### src/rtl/fft_iter_addr_gen_if.sv
// fft_iter_addr_gen_if: sequencer inputs and RAM/ROM address outputs of the FFT address generator
// master drives EN/START/Wr/FIRST and observes the rest; slave is the generator side.
interface fft_iter_addr_gen_if #(
  parameter int LayWL  = 3,
  parameter int ButtWL = 4
);
  logic              EN;
  logic              START;
  logic              Wr;
  logic              FIRST;
  logic [ButtWL:0]   RD_ADDR_A;
  logic [ButtWL:0]   RD_ADDR_B;
  logic [ButtWL:0]   WR_ADDR_A;
  logic [ButtWL:0]   WR_ADDR_B;
  logic [ButtWL-1:0] W_ADDR;
  logic              RD_EN;
  logic              WR_EN;
  logic              SRC_SEL;
  logic [LayWL-1:0]  LAY_IDX;
  logic              BUSY;
  logic              DONE;
  logic              ERR;
  modport master (
    output EN, START, Wr, FIRST,
    input  RD_ADDR_A, RD_ADDR_B, WR_ADDR_A, WR_ADDR_B, W_ADDR,
    input  RD_EN, WR_EN, SRC_SEL, LAY_IDX, BUSY, DONE, ERR
  );
  modport slave (
    input  EN, START, Wr, FIRST,
    output RD_ADDR_A, RD_ADDR_B, WR_ADDR_A, WR_ADDR_B, W_ADDR,
    output RD_EN, WR_EN, SRC_SEL, LAY_IDX, BUSY, DONE, ERR
  );
endinterface

### src/rtl/fft_iter_addr_gen.sv
// fft_iter_addr_gen: in-place radix-2 DIT FFT read/write/twiddle address and strobe generator
// Ports: CLK, RST_N (sync active-low), bus (slave): sequencer EN/START/Wr/FIRST in;
// RD/WR addresses, W_ADDR, RD_EN/WR_EN, SRC_SEL, LAY_IDX, BUSY, DONE, ERR out.
module fft_iter_addr_gen #(
  parameter int LAYERS      = 5,
  parameter int BUTTERFLYES = 16,
  parameter int LayWL       = 3,
  parameter int ButtWL      = 4
) (
  input logic                 CLK,
  input logic                 RST_N,
  fft_iter_addr_gen_if.slave  bus
);
  localparam int AW = ButtWL + 1;
  typedef enum logic {IDLE, RUN} state_t;
  state_t            state_q, state_d;
  logic [ButtWL-1:0] b_q, b_d;
  logic [LayWL-1:0]  l_q, l_d;
  logic [AW-1:0]     wr_a_q, wr_a_d, wr_b_q, wr_b_d;
  logic              done_q, done_d, err_q, err_d;
  logic              run, last_b, last_l;
  logic [AW-1:0]     pos, grp, rd_a, rd_b, w_full;
  logic [LayWL-1:0]  w_sh;
  assign run    = state_q == RUN;
  assign last_b = b_q == ButtWL'(BUTTERFLYES - 1);
  assign last_l = l_q == LayWL'(LAYERS - 1);
  // butterfly b of layer l pairs addresses 2^l apart inside group b>>l
  assign pos    = AW'(b_q) & ((AW'(1) << l_q) - AW'(1));
  assign grp    = AW'(b_q) >> l_q;
  assign rd_a   = (grp << (l_q + LayWL'(1))) | pos;
  assign rd_b   = rd_a + (AW'(1) << l_q);
  assign w_sh   = LayWL'(LAYERS - 1) - l_q;
  assign w_full = pos << w_sh;
  assign bus.RD_ADDR_A = run ? rd_a : '0;
  assign bus.RD_ADDR_B = run ? rd_b : '0;
  assign bus.W_ADDR    = run ? w_full[ButtWL-1:0] : '0;
  assign bus.WR_ADDR_A = wr_a_q;
  assign bus.WR_ADDR_B = wr_b_q;
  assign bus.RD_EN     = run & bus.EN & ~bus.Wr;
  assign bus.WR_EN     = run & bus.EN & bus.Wr;
  assign bus.SRC_SEL   = run & (l_q == '0);
  assign bus.LAY_IDX   = l_q;
  assign bus.BUSY      = run;
  assign bus.DONE      = done_q;
  assign bus.ERR       = err_q;
  always_comb begin
    state_d = state_q;
    b_d     = b_q;
    l_d     = l_q;
    wr_a_d  = wr_a_q;
    wr_b_d  = wr_b_q;
    err_d   = err_q;
    done_d  = 1'b0;
    if (!run) begin
      if (bus.START & bus.EN) begin
        state_d = RUN;
        b_d     = '0;
        l_d     = '0;
        err_d   = 1'b0;
      end
    end else if (bus.EN) begin
      err_d = err_q | (bus.FIRST != (l_q == '0));
      if (!bus.Wr) begin
        wr_a_d = rd_a;
        wr_b_d = rd_b;
      end else begin
        b_d = last_b ? '0 : b_q + ButtWL'(1);
        if (last_b) begin
          l_d     = last_l ? '0 : l_q + LayWL'(1);
          state_d = last_l ? IDLE : RUN;
          done_d  = last_l;
        end
      end
    end
  end
  always_ff @(posedge CLK) begin
    if (!RST_N) begin
      state_q <= IDLE;
      b_q     <= '0;
      l_q     <= '0;
      wr_a_q  <= '0;
      wr_b_q  <= '0;
      done_q  <= 1'b0;
      err_q   <= 1'b0;
    end else begin
      state_q <= state_d;
      b_q     <= b_d;
      l_q     <= l_d;
      wr_a_q  <= wr_a_d;
      wr_b_q  <= wr_b_d;
      done_q  <= done_d;
      err_q   <= err_d;
    end
  end
endmodule

### src/flat_wrapper.sv
// flat-port wrapper written by rule: the top's interface ports become plain ports
module fft_iter_addr_gen_flat 
#(
  parameter int LAYERS      = 5,
  parameter int BUTTERFLYES = 16,
  parameter int LayWL       = 3,
  parameter int ButtWL      = 4
)
  (CLK, RST_N, bus_EN, bus_START, bus_Wr, bus_FIRST, bus_RD_ADDR_A, bus_RD_ADDR_B, bus_WR_ADDR_A, bus_WR_ADDR_B, bus_W_ADDR, bus_RD_EN, bus_WR_EN, bus_SRC_SEL, bus_LAY_IDX, bus_BUSY, bus_DONE, bus_ERR);
  fft_iter_addr_gen_if #(.LayWL(LayWL), .ButtWL(ButtWL)) bus_i ();
  input logic CLK;
  input logic RST_N;
  input wire logic [$bits(bus_i.EN)-1:0] bus_EN;
  input wire logic [$bits(bus_i.START)-1:0] bus_START;
  input wire logic [$bits(bus_i.Wr)-1:0] bus_Wr;
  input wire logic [$bits(bus_i.FIRST)-1:0] bus_FIRST;
  output wire logic [$bits(bus_i.RD_ADDR_A)-1:0] bus_RD_ADDR_A;
  output wire logic [$bits(bus_i.RD_ADDR_B)-1:0] bus_RD_ADDR_B;
  output wire logic [$bits(bus_i.WR_ADDR_A)-1:0] bus_WR_ADDR_A;
  output wire logic [$bits(bus_i.WR_ADDR_B)-1:0] bus_WR_ADDR_B;
  output wire logic [$bits(bus_i.W_ADDR)-1:0] bus_W_ADDR;
  output wire logic [$bits(bus_i.RD_EN)-1:0] bus_RD_EN;
  output wire logic [$bits(bus_i.WR_EN)-1:0] bus_WR_EN;
  output wire logic [$bits(bus_i.SRC_SEL)-1:0] bus_SRC_SEL;
  output wire logic [$bits(bus_i.LAY_IDX)-1:0] bus_LAY_IDX;
  output wire logic [$bits(bus_i.BUSY)-1:0] bus_BUSY;
  output wire logic [$bits(bus_i.DONE)-1:0] bus_DONE;
  output wire logic [$bits(bus_i.ERR)-1:0] bus_ERR;
  assign bus_i.EN = bus_EN;
  assign bus_i.START = bus_START;
  assign bus_i.Wr = bus_Wr;
  assign bus_i.FIRST = bus_FIRST;
  assign bus_RD_ADDR_A = bus_i.RD_ADDR_A;
  assign bus_RD_ADDR_B = bus_i.RD_ADDR_B;
  assign bus_WR_ADDR_A = bus_i.WR_ADDR_A;
  assign bus_WR_ADDR_B = bus_i.WR_ADDR_B;
  assign bus_W_ADDR = bus_i.W_ADDR;
  assign bus_RD_EN = bus_i.RD_EN;
  assign bus_WR_EN = bus_i.WR_EN;
  assign bus_SRC_SEL = bus_i.SRC_SEL;
  assign bus_LAY_IDX = bus_i.LAY_IDX;
  assign bus_BUSY = bus_i.BUSY;
  assign bus_DONE = bus_i.DONE;
  assign bus_ERR = bus_i.ERR;
  fft_iter_addr_gen #(.LAYERS(LAYERS), .BUTTERFLYES(BUTTERFLYES), .LayWL(LayWL), .ButtWL(ButtWL)) u_core (.CLK(CLK), .RST_N(RST_N), .bus(bus_i));
endmodule
### config.mk
export PLATFORM = asap7
export DESIGN_NAME = fft_iter_addr_gen_flat
export DESIGN_NICKNAME = d
export VERILOG_FILES = /design/src/rtl/fft_iter_addr_gen_if.sv /design/src/rtl/fft_iter_addr_gen.sv /design/src/flat_wrapper.sv
export SDC_FILE = /design/constraint.sdc
export NUM_CORES = 1
export LEC_CHECK = 0
export BUFFER_PORTS_ARGS = -buffer_cell BUFx2_ASAP7_75t_R
export CAP_MARGIN = 40
export CORE_MARGIN = 1
export CORE_UTILIZATION = 45
export CORNER = TC
export CTS_CLUSTER_SIZE = 28
export DETAILED_ROUTE_END_ITERATION = 8
export PLACE_DENSITY_LB_ADDON = 0.1
export REMOVE_ABC_BUFFERS = 1
export SLEW_MARGIN = 20
export SYNTH_ARGS = -nofsm -noshare
export SYNTH_HDL_FRONTEND = slang
export SYNTH_SLANG_ARGS = --single-unit
export TNS_END_PERCENT = 20
### constraint.sdc
# times in ps, capacitances in fF
create_clock -name CLK -period 280 [get_ports CLK]
set_input_delay 28 -clock CLK [delete_from_list [all_inputs] [get_ports CLK]]
set_output_delay 28 -clock CLK [all_outputs]
set_load 1 [all_outputs]
==> flow_summary.yaml, run 1 <==
floorplan:
  die_h_um: 8.78
  fp.dieArea_um2: 77.0
  chipWidth_um: 8.78
  num_io_pins: 39
  floorplan.initialDensity_pct: 47.6
  num_rows: 24
  placeableCoreArea_um2: 43.4
cts:
  cts_tree: "done"
  cts_clock_pin_slew_for_the_worst_setup_and_hold_paths_ps: 37
  insertion_delay_ps: 47
  h-tree-depth: 1
  clock_sink_count: 20
  clk_root_buffer_cell: "BUFx2"
  cts-buffers-inserted: 3
  postCtsHoldBufs: 0
  cts-root-to-sink-buffers: 2
detailed_routing:
  antenna_violating_nets_post_route: 0
  avgRoutedWirePerCell_um: 1.69
  drt_pass1_iterations: 2
  finalWirelength_um: 443
  routed_vias_inst: 6.46
  vias: 1693
  drtIter0Drc: 31
  drc_errors: 0
timing:
  count_of_final_max_slew_check_failures: 0
  normalized_max_slew_margin_pct: 77.6
  tightest_slew_ps: 71.6
  setup_total_negative_slack_ps: 0
  final_number_of_hold_violating_endpoints: 0
  rsz_0062_raised_after_global_routing: "true"
  hold_slack_ps: 22.3
  fin_skew_ps: 3.31
  fmax_ghz: 3.57
  setup_violations: 0
  finalCritPeriodShare_pct: 100
  fin_crit_ps: 280
layout:
  fillers: 239
  instances_no_fill: 262
  antenna_cells: 0
  final_design_area_no_fill_um2: 25.4
  finalNetCount: 221
  area_growth_syn_to_layout_pct: 22.7
  fraction_of_final_layout_cells_sized_beyond_drive_strength_1_pct: 53.3
status:
  status: "finished, final reports clean"
setup_path:
  path_class: "flip-flop to output port"
  critPathCaptureType: "output port"
  reg2reg_from: "u_core.b_q[0]$_SDFFE_PN0P_"
  critical_path_required_ps: 252
  cpMaxStageDelayCell: "DFFHQNx1"
  crit_start: "u_core.bus.LAY_IDX[1]$_SDFFE_PN0P_"
  path_cells: "BUFx3, INVx3, AO21x1, OA211x2, OA21x2, BUFx3"
  critical_path.max_fanout: 3
  crit_path_start_kind: "flip-flop"
  critPathMostFrequentCell: "BUFx3"
  worst-endpoint-arrival_ps: 252
  timing.critical_path.slowest_cell_delay_ps: 70
power:
  total_leakage_power_nw: 27.8
  power_report.internal_total_mw: 0.118
  power_per_cell_area_nw_per_um2: 6530
  net-switching-power_mw: 0.0475
  swShare_pct: 28.7
  comb_power_share_pct: 18.8
  ir_worst_vdd_mv: 1.61
  seq_power_share_pct: 53.8
  fin_total_pwr_mw: 0.166
  clockPowerShare_pct: 27.4
yosys:
  ys.flop_type: "DFFHQNx1"
  ys_seq_elements: 20
  synth_warnings: 1
  yosysTopAreaCellShare_pct: 28.2
  synth_sequential_area_ratio_pct: 28.2
  yosys.area_share.adder_pct: 0
  netlist_instances: 173
  mappedNetlistArea_um2: 20.7
  synth_area_leaders: "DFFHQNx1 28%, OA21x2 6.4%, AND2x2 6.4%"
  synth_comb_area_leader: "simple AND/OR/NAND/NOR gates"
  synthSimpleGateAreaFrac_pct: 31.7
  yosys.cell_count.top_type: "INVx1"
  parity_gate_share_of_the_synthesized_area_counting_xor_and_xnor_cells_pct: 1.55
  synth.largest_area_cell: "DFFHQNx1"
  ys_top_cells_by_count: "22 x INVx1, 20 x DFFHQNx1, 15 x AND2x2, 13 x NAND2x1, 13 x OA21x2"
  synth_compound_gate_area_share_pct: 24.1
  synth_area_per_cell_um2: 0.119
  synth_cell_types: 31
  async_flop_share_pct: 0
global_route:
  grt_util_all_layers_pct: 7.13
  first_global_vias: 1565
  grt-ovfl-total: 0
  grt_max_degree: 23
  grt_pass1_wl_um: 718
placed_design:
  dp_cells: 248
  routabilityCongestion: 0.485
  port-buffer-count: 38
  place_hpwl_um: 332
  place_area_um2: 23.7
worst_hold_path:
  hold_path.startpoint: "RST_N"
  timing.hold.worst.class: "input pin to flip-flop"
job:
  cap_violations: 0
-- kinds of logic (layout without fill, tap and decap cells) --
kind of cell | after synthesis | count (layout)
xor+xnor | 2 | 2
simple gates | 68 | 68
buf+inv | 42 | 83
compound gates | 41 | 41
flops | 20 | 20
-- flip-flops by register name, indices dropped and copies added (netlist names) --
| name | count |
|---|---|
| u_core.bus.WR_ADDR_A | 5 |
| u_core.bus.DONE | 1 |
| u_core.bus.LAY_IDX | 3 |
| u_core.bus.ERR | 1 |
| u_core.bus.WR_ADDR_B | 5 |
| u_core.b_q | 4 |
| u_core.bus.BUSY | 1 |
-- path summary, 6_finish.rpt --
check                                              end  slack, ps  cells after the start
hold reg to reg   u_core.bus.WR_ADDR_B[2]$_SDFFE_PN0P_         75                      2
hold / removal              u_core.bus.BUSY$_SDFF_PN0_         22                      2
setup / recovery                         bus_W_ADDR[2]       0.09                      6
setup reg to reg    u_core.bus.LAY_IDX[0]$_SDFFE_PN0P_         42                      5
-- area by class of cell --
type,count,area [um^2],share of cell area (%)
multi-input cells,111,11.9,47.0
flip-flops and latches,20,5.88,23.2
repair buffers,54,4.46,17.6
well taps,48,1.40,5.52
inverters,25,1.36,5.35
clock buffers,4,0.335,1.32
-- power groups by stage --
stage	logic [mW]	clock network, mW	registers, mW
after floorplan	0.0178	0	0.0944
after global placement	0.0299	0	0.0932
after detailed placement	0.0302	0	0.0932
after CTS	0.0303	0.0466	0.0894
after global routing	0.0327	0.0482	0.0892
final	0.0312	0.0454	0.0891
-- cell usage in the layout (no fill, tap or decap), types with 2 or more instances in the layout --
cell type | netlist | final
BUFx2 | 10 | 37
INVx1 | 22 | 21
DFFHQNx1 | 20 | 17
BUFx3 | 3 | 16
AND2x2 | 15 | 15
OA21x2 | 13 | 13
NAND2x1 | 13 | 13
OA211x2 | 11 | 11
NOR2x1 | 9 | 8
AND3x1 | 6 | 6
OR3x1 | 7 | 6
AND5x1 | 5 | 5
NOR3x1 | 4 | 4
AND4x1 | 4 | 4
OA31x2 | 4 | 4
BUFx6f | 2 | 4
AO32x1 | 3 | 3
AO21x1 | 3 | 3
DFFHQNx2 | 0 | 3
INVx8 | 2 | 2
INVx3 | 0 | 2
OAI21x1 | 2 | 2
OR2x2 | 2 | 2
AOI22x1 | 2 | 2
AOI21x1 | 2 | 2
OR4x1 | 2 | 2
-- per-layer routing --
layer | vias up | GRT usage, % | wire [um]
M1 | 668 | - | -
M6 | 0 | 0 | 0
M3 | 100 | 14.5 | 213
M7 | - | 0 | 0
M4 | 27 | 1.39 | 39
M5 | 0 | 2.92 | 22
M2 | 898 | 15.7 | 168
-- worst max-delay path: cells and delay by family (launching register included) --
kind,cells,cell delay (ps)
AOI/OAI and AO/OA,3,80
buffers and inverters,3,54
DFF,1,70
-- per-stage QoR --
step                      setup WS [ps]  utilization (%)
after detailed placement           31.1             54.6
after global placement             35.5             54.6
final                            0.0944             58.4
after global routing              -9.37             58.4
after CTS                         -5.25             57.2
after floorplan                    8.70                -
-- what timing repair did --
item | CTS | global route
setup endpoints to repair | 11 | 11
setup buffers | 6 | 4
pin swaps | 0 | 1
resized for setup | 9 | 9
(Power assumes the default switching activity.)
==> run 2: changes to the inputs <==
--- a/config.mk
+++ b/config.mk
@@ -12,6 +12,7 @@
 export CORNER = TC
 export CTS_CLUSTER_SIZE = 28
 export DETAILED_ROUTE_END_ITERATION = 8
+export MAX_ROUTING_LAYER = M5
 export PLACE_DENSITY_LB_ADDON = 0.1
 export REMOVE_ABC_BUFFERS = 1
 export SLEW_MARGIN = 20
==> run 2 against run 1 <==
  * Flip-flop and latch count unchanged
  * Clock skew rose by 0.50 ps
  * Setup slack better by 0.47 ps
  * Cell count fell by 1.1%
  * Core utilization fell by 0.84 points
  * Clock power about the same
==> flow_summary.yaml, run 2 (synthesized netlist as in run 1, its figures left out) <==
status:
  status: "finished, final reports clean"
setup_path:
  critical_path.max_fanout: 4
  path_class: "flip-flop to output port"
  critical_path_required_ps: 252
  worstReg2RegEnd: "u_core.bus.LAY_IDX[1]$_SDFFE_PN0P_"
  path_cells: "BUFx3, INVx2, AO21x1, OA211x2, OA21x2, BUFx2"
  cpMaxStageDelayCell: "DFFHQNx1"
  r2r.worst_path.cells: 6
  cp_num_buf_inv: 3
  critical_path.top_delay_family: "compound AO/OA/AOI/OAI gates"
  timing.critical_path.slowest_cell_delay_ps: 68
  worst-endpoint-arrival_ps: 251
  reg2reg_from: "u_core.b_q[0]$_SDFFE_PN0P_"
  critPathCaptureType: "output port"
  r2r_setup_slack_ps: 32
  crit_path_start_kind: "flip-flop"
cts:
  insertion_delay_ps: 47
  cts_tree: "done"
  cts-buffers-inserted: 3
  cts_clock_pin_slew_for_the_worst_setup_and_hold_paths_ps: 38
  clock_sink_count: 20
  cts-root-to-sink-buffers: 2
  clk_root_buffer_cell: "BUFx2"
  h-tree-depth: 1
worst_hold_path:
  hold_path.startpoint: "RST_N"
  hold_end: "u_core.bus.BUSY$_SDFF_PN0_"
  min_path_cells: 2
  timing.hold.worst.class: "input pin to flip-flop"
timing:
  setup_total_negative_slack_ps: 0
  rsz_0062_raised_after_global_routing: "true"
  fmax_ghz: 3.58
  normalized_max_slew_margin_pct: 78.3
  finalCritPeriodShare_pct: 99.8
  fin_skew_ps: 3.81
  tightest_slew_ps: 69.5
  setup_violations: 0
  count_of_final_max_slew_check_failures: 0
  final_number_of_hold_violating_endpoints: 0
  fin_crit_ps: 279
floorplan:
  num_io_pins: 39
  num_rows: 24
  die_h_um: 8.78
  fp.dieArea_um2: 77.0
  placeableCoreArea_um2: 43.4
  chipWidth_um: 8.78
  floorplan.initialDensity_pct: 47.6
detailed_routing:
  routed_vias_inst: 6.27
  avgRoutedWirePerCell_um: 1.68
  antenna_violating_nets_post_route: 0
  drc_errors: 0
  drt_pass1_iterations: 2
  vias: 1624
  drtIter0Drc: 32
  finalWirelength_um: 436
layout:
  most-common-layout-cells: "40 x BUFx2, 21 x INVx1, 16 x DFFHQNx1"
  register_cell_area_after_layout_um2: 5.89
  multi_input_logic_area_um2: 11.9
  fillers: 278
  finalNetCount: 218
  leading_cell_type_in_the_layout_fill_and_taps_excluded: "BUFx2"
  fraction_of_final_layout_cells_sized_beyond_drive_strength_1_pct: 53.1
  area_growth_syn_to_layout_pct: 21.0
  antenna_cells: 0
power:
  ir_worst_vdd_mv: 1.81
  fin_total_pwr_mw: 0.166
  power_per_cell_area_nw_per_um2: 6640
  total_leakage_power_nw: 26.8
global_route:
  routing_usage_on_m3_pct: 14.1
  grt_util_all_layers_pct: 9.03
  grt_max_degree: 23
  use_m4_pct: 1.23
  first_global_vias: 1519
  use_m2_pct: 15.4
  grt-ovfl-total: 0
  global_route.peak_usage_layer: "M2"
  grt_pass1_wl_um: 687
job:
  cap_violations: 0
placed_design:
  routabilityCongestion: 0.511
  port-buffer-count: 38
  place_hpwl_um: 326
[run 2: cell count changes in the layout (fill, tap and decap cells not counted), sizes merged]
cell  change
BUF       -3
[run 2: how the worst max path moves through the flow]
stage,start,end,slack [ps],cells past startpoint
4_1_cts,u_core.bus.LAY_IDX[2]$_SDFFE_PN0P_,bus_W_ADDR[2],-0.3,5
6_report,u_core.bus.LAY_IDX[1]$_SDFFE_PN0P_,bus_W_ADDR[2],0.6,6
3_3_place_gp,u_core.b_q[0]$_SDFFE_PN0P_,bus_W_ADDR[2],35,4
3_5_place_dp,u_core.bus.LAY_IDX[2]$_SDFFE_PN0P_,bus_W_ADDR[1],33,4
2_1_floorplan,u_core.bus.BUSY$_SDFF_PN0_,u_core.bus.DONE$_SDFF_PN0_,9,3
5_1_grt,u_core.bus.LAY_IDX[1]$_SDFFE_PN0P_,bus_W_ADDR[2],-6,6
[run 2: repair_timing]
| item | CTS | global route |
|---|---|---|
| pin swaps | 1 | 2 |
| hold buffers | 0 | 0 |
| gates resized for setup | 9 | 5 |
| setup buffers | 5 | 2 |
| setup endpoints to repair | 8 | 7 |
[run 2: per-stage QoR]
| stage | instance area [um^2] | std cells | util [%] | setup WS, ps | hold WS [ps] |
|---|---|---|---|---|---|
| final | 25.0 | 259 | 57.6 | 0.568 | 21.9 |
| after global routing | 25.0 | 259 | 57.6 | -6.46 | 21.8 |
| after CTS | 24.7 | 257 | 56.8 | -0.306 | 22.0 |
| after detailed placement | 23.7 | 248 | 54.6 | 33.0 | 75.6 |
| after global placement | 23.7 | 248 | 54.6 | 35.2 | 75.8 |
| after floorplan | 19.0 | 156 | - | 8.70 | 31.1 |
[run 2: power by group]
part	internal (mW)	switching (mW)
logic	0.0133	0.0180
registers	0.0873	0.00174
clock network	0.0176	0.0280
total	0.118	0.0477
[run 2: cell type report]
type	instances	area share (%)
Timing Repair Buffer	51	16.4
Sequential cell	20	23.6
Clock buffer	4	1.34
Inverter	25	5.37
Tap cell	48	5.60
Multi-Input combinational cell	111	47.7
[run 2: metal layers]
| metal | wire length, um | part of all wire (%) | vias up |
|---|---|---|---|
| M7 | 0 | 0 | - |
| M6 | 0 | 0 | 0 |
| M5 | 19 | 4.4 | 0 |
| M4 | 29 | 6.7 | 27 |
| M3 | 210 | 48 | 90 |
| M2 | 177 | 41 | 845 |
| M1 | - | - | 662 |
[run 2: worst reg2reg max path, stage by stage (launching register included)]
cell	delay, ps
DFFHQNx2	67
BUFx3	28
BUFx3	24
NOR3x1	26
AOI21x1	30
OR4x1	42
AO32x1	32
==> run 3: changes to the inputs <==
--- a/config.mk
+++ b/config.mk
@@ -13,7 +13,7 @@
 export CTS_CLUSTER_SIZE = 28
 export DETAILED_ROUTE_END_ITERATION = 8
 export MAX_ROUTING_LAYER = M5
-export PLACE_DENSITY_LB_ADDON = 0.1
+export PLACE_DENSITY = 0.74
 export REMOVE_ABC_BUFFERS = 1
 export SLEW_MARGIN = 20
 export SYNTH_ARGS = -nofsm -noshare
==> run 3 against run 2 <==
  * Maximum frequency is 0.36% higher
  * Core utilization increased by 0.64 points
  * Final area increased by 1.1%
  * Clock-buffer cell count unchanged
  * Cell count is 0.39% higher
  * Routed wire length is 5.7% lower
==> flow_summary.yaml, run 3 (synthesized netlist as in run 1, its figures left out) <==
floorplan:
  num_io_pins: 39
  die_h_um: 8.78
  num_rows: 24
  floorplan.initialDensity_pct: 47.6
  fp.dieArea_um2: 77.0
  placeableCoreArea_um2: 43.4
  chipWidth_um: 8.78
setup_path:
  timing.critical_path.slowest_cell_delay_ps: 63
  r2r_setup_slack_ps: 39
  critical_path_required_ps: 252
  worstReg2RegEnd: "u_core.b_q[1]$_SDFFE_PN0P_"
  cpMaxStageDelayCell: "DFFHQNx1"
  reg2reg_from: "u_core.bus.BUSY$_SDFF_PN0_"
  r2r.worst_path.cells: 5
  crit_path_start_kind: "flip-flop"
  path_cells: "BUFx6f, OR2x2, AND3x1, AOI21x1, AND4x1, BUFx3"
  path_class: "flip-flop to output port"
  critical_path.max_fanout: 10
  worst-endpoint-arrival_ps: 250
  critPathCaptureType: "output port"
global_route:
  grt-ovfl-total: 0
  grt_pass1_wl_um: 638
  grt_util_all_layers_pct: 8.19
  first_global_vias: 1465
  grt_max_degree: 23
placed_design:
  port-buffer-count: 38
  routabilityCongestion: 0.531
  dp_cells: 247
  place_hpwl_um: 304
timing:
  rsz_0062_raised_after_global_routing: "true"
  setup_violations: 0
  count_of_final_max_slew_check_failures: 0
  fin_crit_ps: 278
  finalCritPeriodShare_pct: 99.4
  fmax_ghz: 3.59
  fin_skew_ps: 3.44
  normalized_max_slew_margin_pct: 70.8
  final_number_of_hold_violating_endpoints: 0
  tightest_slew_ps: 93.3
layout:
  area_growth_syn_to_layout_pct: 22.3
  fraction_of_final_layout_cells_sized_beyond_drive_strength_1_pct: 53.3
  fillers: 241
  instances_no_fill: 260
  antenna_cells: 0
  most-common-layout-cells: "39 x BUFx2, 20 x INVx1, 18 x DFFHQNx1"
  leading_cell_type_in_the_layout_fill_and_taps_excluded: "BUFx2"
  finalNetCount: 219
cts:
  clk_root_buffer_cell: "BUFx2"
  h-tree-depth: 1
  cts_clock_pin_slew_for_the_worst_setup_and_hold_paths_ps: 36
  clock_sink_count: 20
  cts-root-to-sink-buffers: 2
  insertion_delay_ps: 47
  cts-buffers-inserted: 3
  cts_tree: "done"
detailed_routing:
  drtIter0Drc: 36
  m2Wirelength_um: 168
  finalWirelength_um: 411
  m4_length_um: 45
  m3RoutedLength_um: 186
  avgRoutedWirePerCell_um: 1.58
  routed_vias_inst: 6.37
  drc_errors: 0
  antenna_violating_nets_post_route: 0
  vias: 1655
  drt_pass1_iterations: 2
worst_hold_path:
  hold_path.startpoint: "RST_N"
  min_path_cells: 2
  timing.hold.worst.class: "input pin to flip-flop"
  hold_end: "u_core.bus.LAY_IDX[0]$_SDFFE_PN0P_"
power:
  net-switching-power_mw: 0.0463
  seq_power_share_pct: 54.3
  comb_power_share_pct: 18.4
  ir_worst_vdd_mv: 1.72
  power_report.internal_total_mw: 0.117
  power_per_cell_area_nw_per_um2: 6470
  fin_total_pwr_mw: 0.164
  swShare_pct: 28.3
  clockPowerShare_pct: 27.3
  total_leakage_power_nw: 27.5
status:
  status: "finished, final reports clean"
job:
  cap_violations: 0
## run 3: metal layers
metal | share of wire, % | up-vias | GRT usage, %
M1 | - | 664 | -
M2 | 41 | 866 | 15.2
M3 | 45 | 107 | 11.6
M4 | 11 | 18 | 2.04
M5 | 2.7 | 0 | 1.68
M6 | 0 | 0 | -
M7 | 0 | - | -
## run 3: worst max-delay path by stage
| stage | start | to |
|---|---|---|
| finish | u_core.bus.LAY_IDX[2]$_SDFFE_PN0P_ | bus_W_ADDR[3] |
| global route | u_core.bus.LAY_IDX[1]$_SDFFE_PN0P_ | bus_W_ADDR[3] |
| CTS | u_core.bus.LAY_IDX[1]$_SDFFE_PN0P_ | bus_W_ADDR[2] |
| detailed placement | u_core.bus.LAY_IDX[0]$_SDFFE_PN0P_ | bus_W_ADDR[1] |
| global placement | u_core.bus.BUSY$_SDFF_PN0_ | u_core.b_q[2]$_SDFFE_PN0P_ |
| floorplan | u_core.bus.BUSY$_SDFF_PN0_ | u_core.bus.DONE$_SDFF_PN0_ |
## run 3: stage by stage
step,setup WS (ps),utilization [%],hold WS [ps],setup TNS [ps],instance area (um^2)
2_1_floorplan,8.70,-,31.1,0,19.0
4_1_cts,-0.109,56.5,21.4,-0.109,24.5
5_1_grt,-6.52,58.2,21.0,-25.4,25.3
3_3_place_gp,41.2,54.5,75.6,0,23.7
3_5_place_dp,38.9,54.5,75.9,0,23.7
6_report,1.56,58.2,21.6,0,25.3
## run 3: repair_timing
item	CTS	global route
pin swaps	0	2
setup buffers	2	7
gates resized for setup	11	5
hold buffers	0	0
setup endpoints to repair	6	6
## run 3: power by group through the flow
stage	Combinational, mW	Sequential (mW)	Clock, mW
global route	0.0315	0.0888	0.0479
global placement	0.0301	0.0926	0
CTS	0.0302	0.0888	0.0453
detailed placement	0.0301	0.0926	0
finish	0.0301	0.0888	0.0447
floorplan	0.0178	0.0944	0
## run 3: layout make-up
cell class	count	area [um^2]	area share (%)
Clock buffer	4	0.335	1.33
Multi-Input combinational cell	111	12.0	47.6
Inverter	25	1.36	5.37
Timing Repair Buffer	52	4.29	17.0
Tap cell	48	1.40	5.54
Sequential cell	20	5.86	23.2
## run 3: critical path, delay by kind of cell (launching register included)
| family | cells | cell delay, ps |
|---|---|---|
| simple gates | 3 | 78 |
| flops | 1 | 63 |
| buf+inv | 2 | 47 |
| compound gates | 1 | 13 |
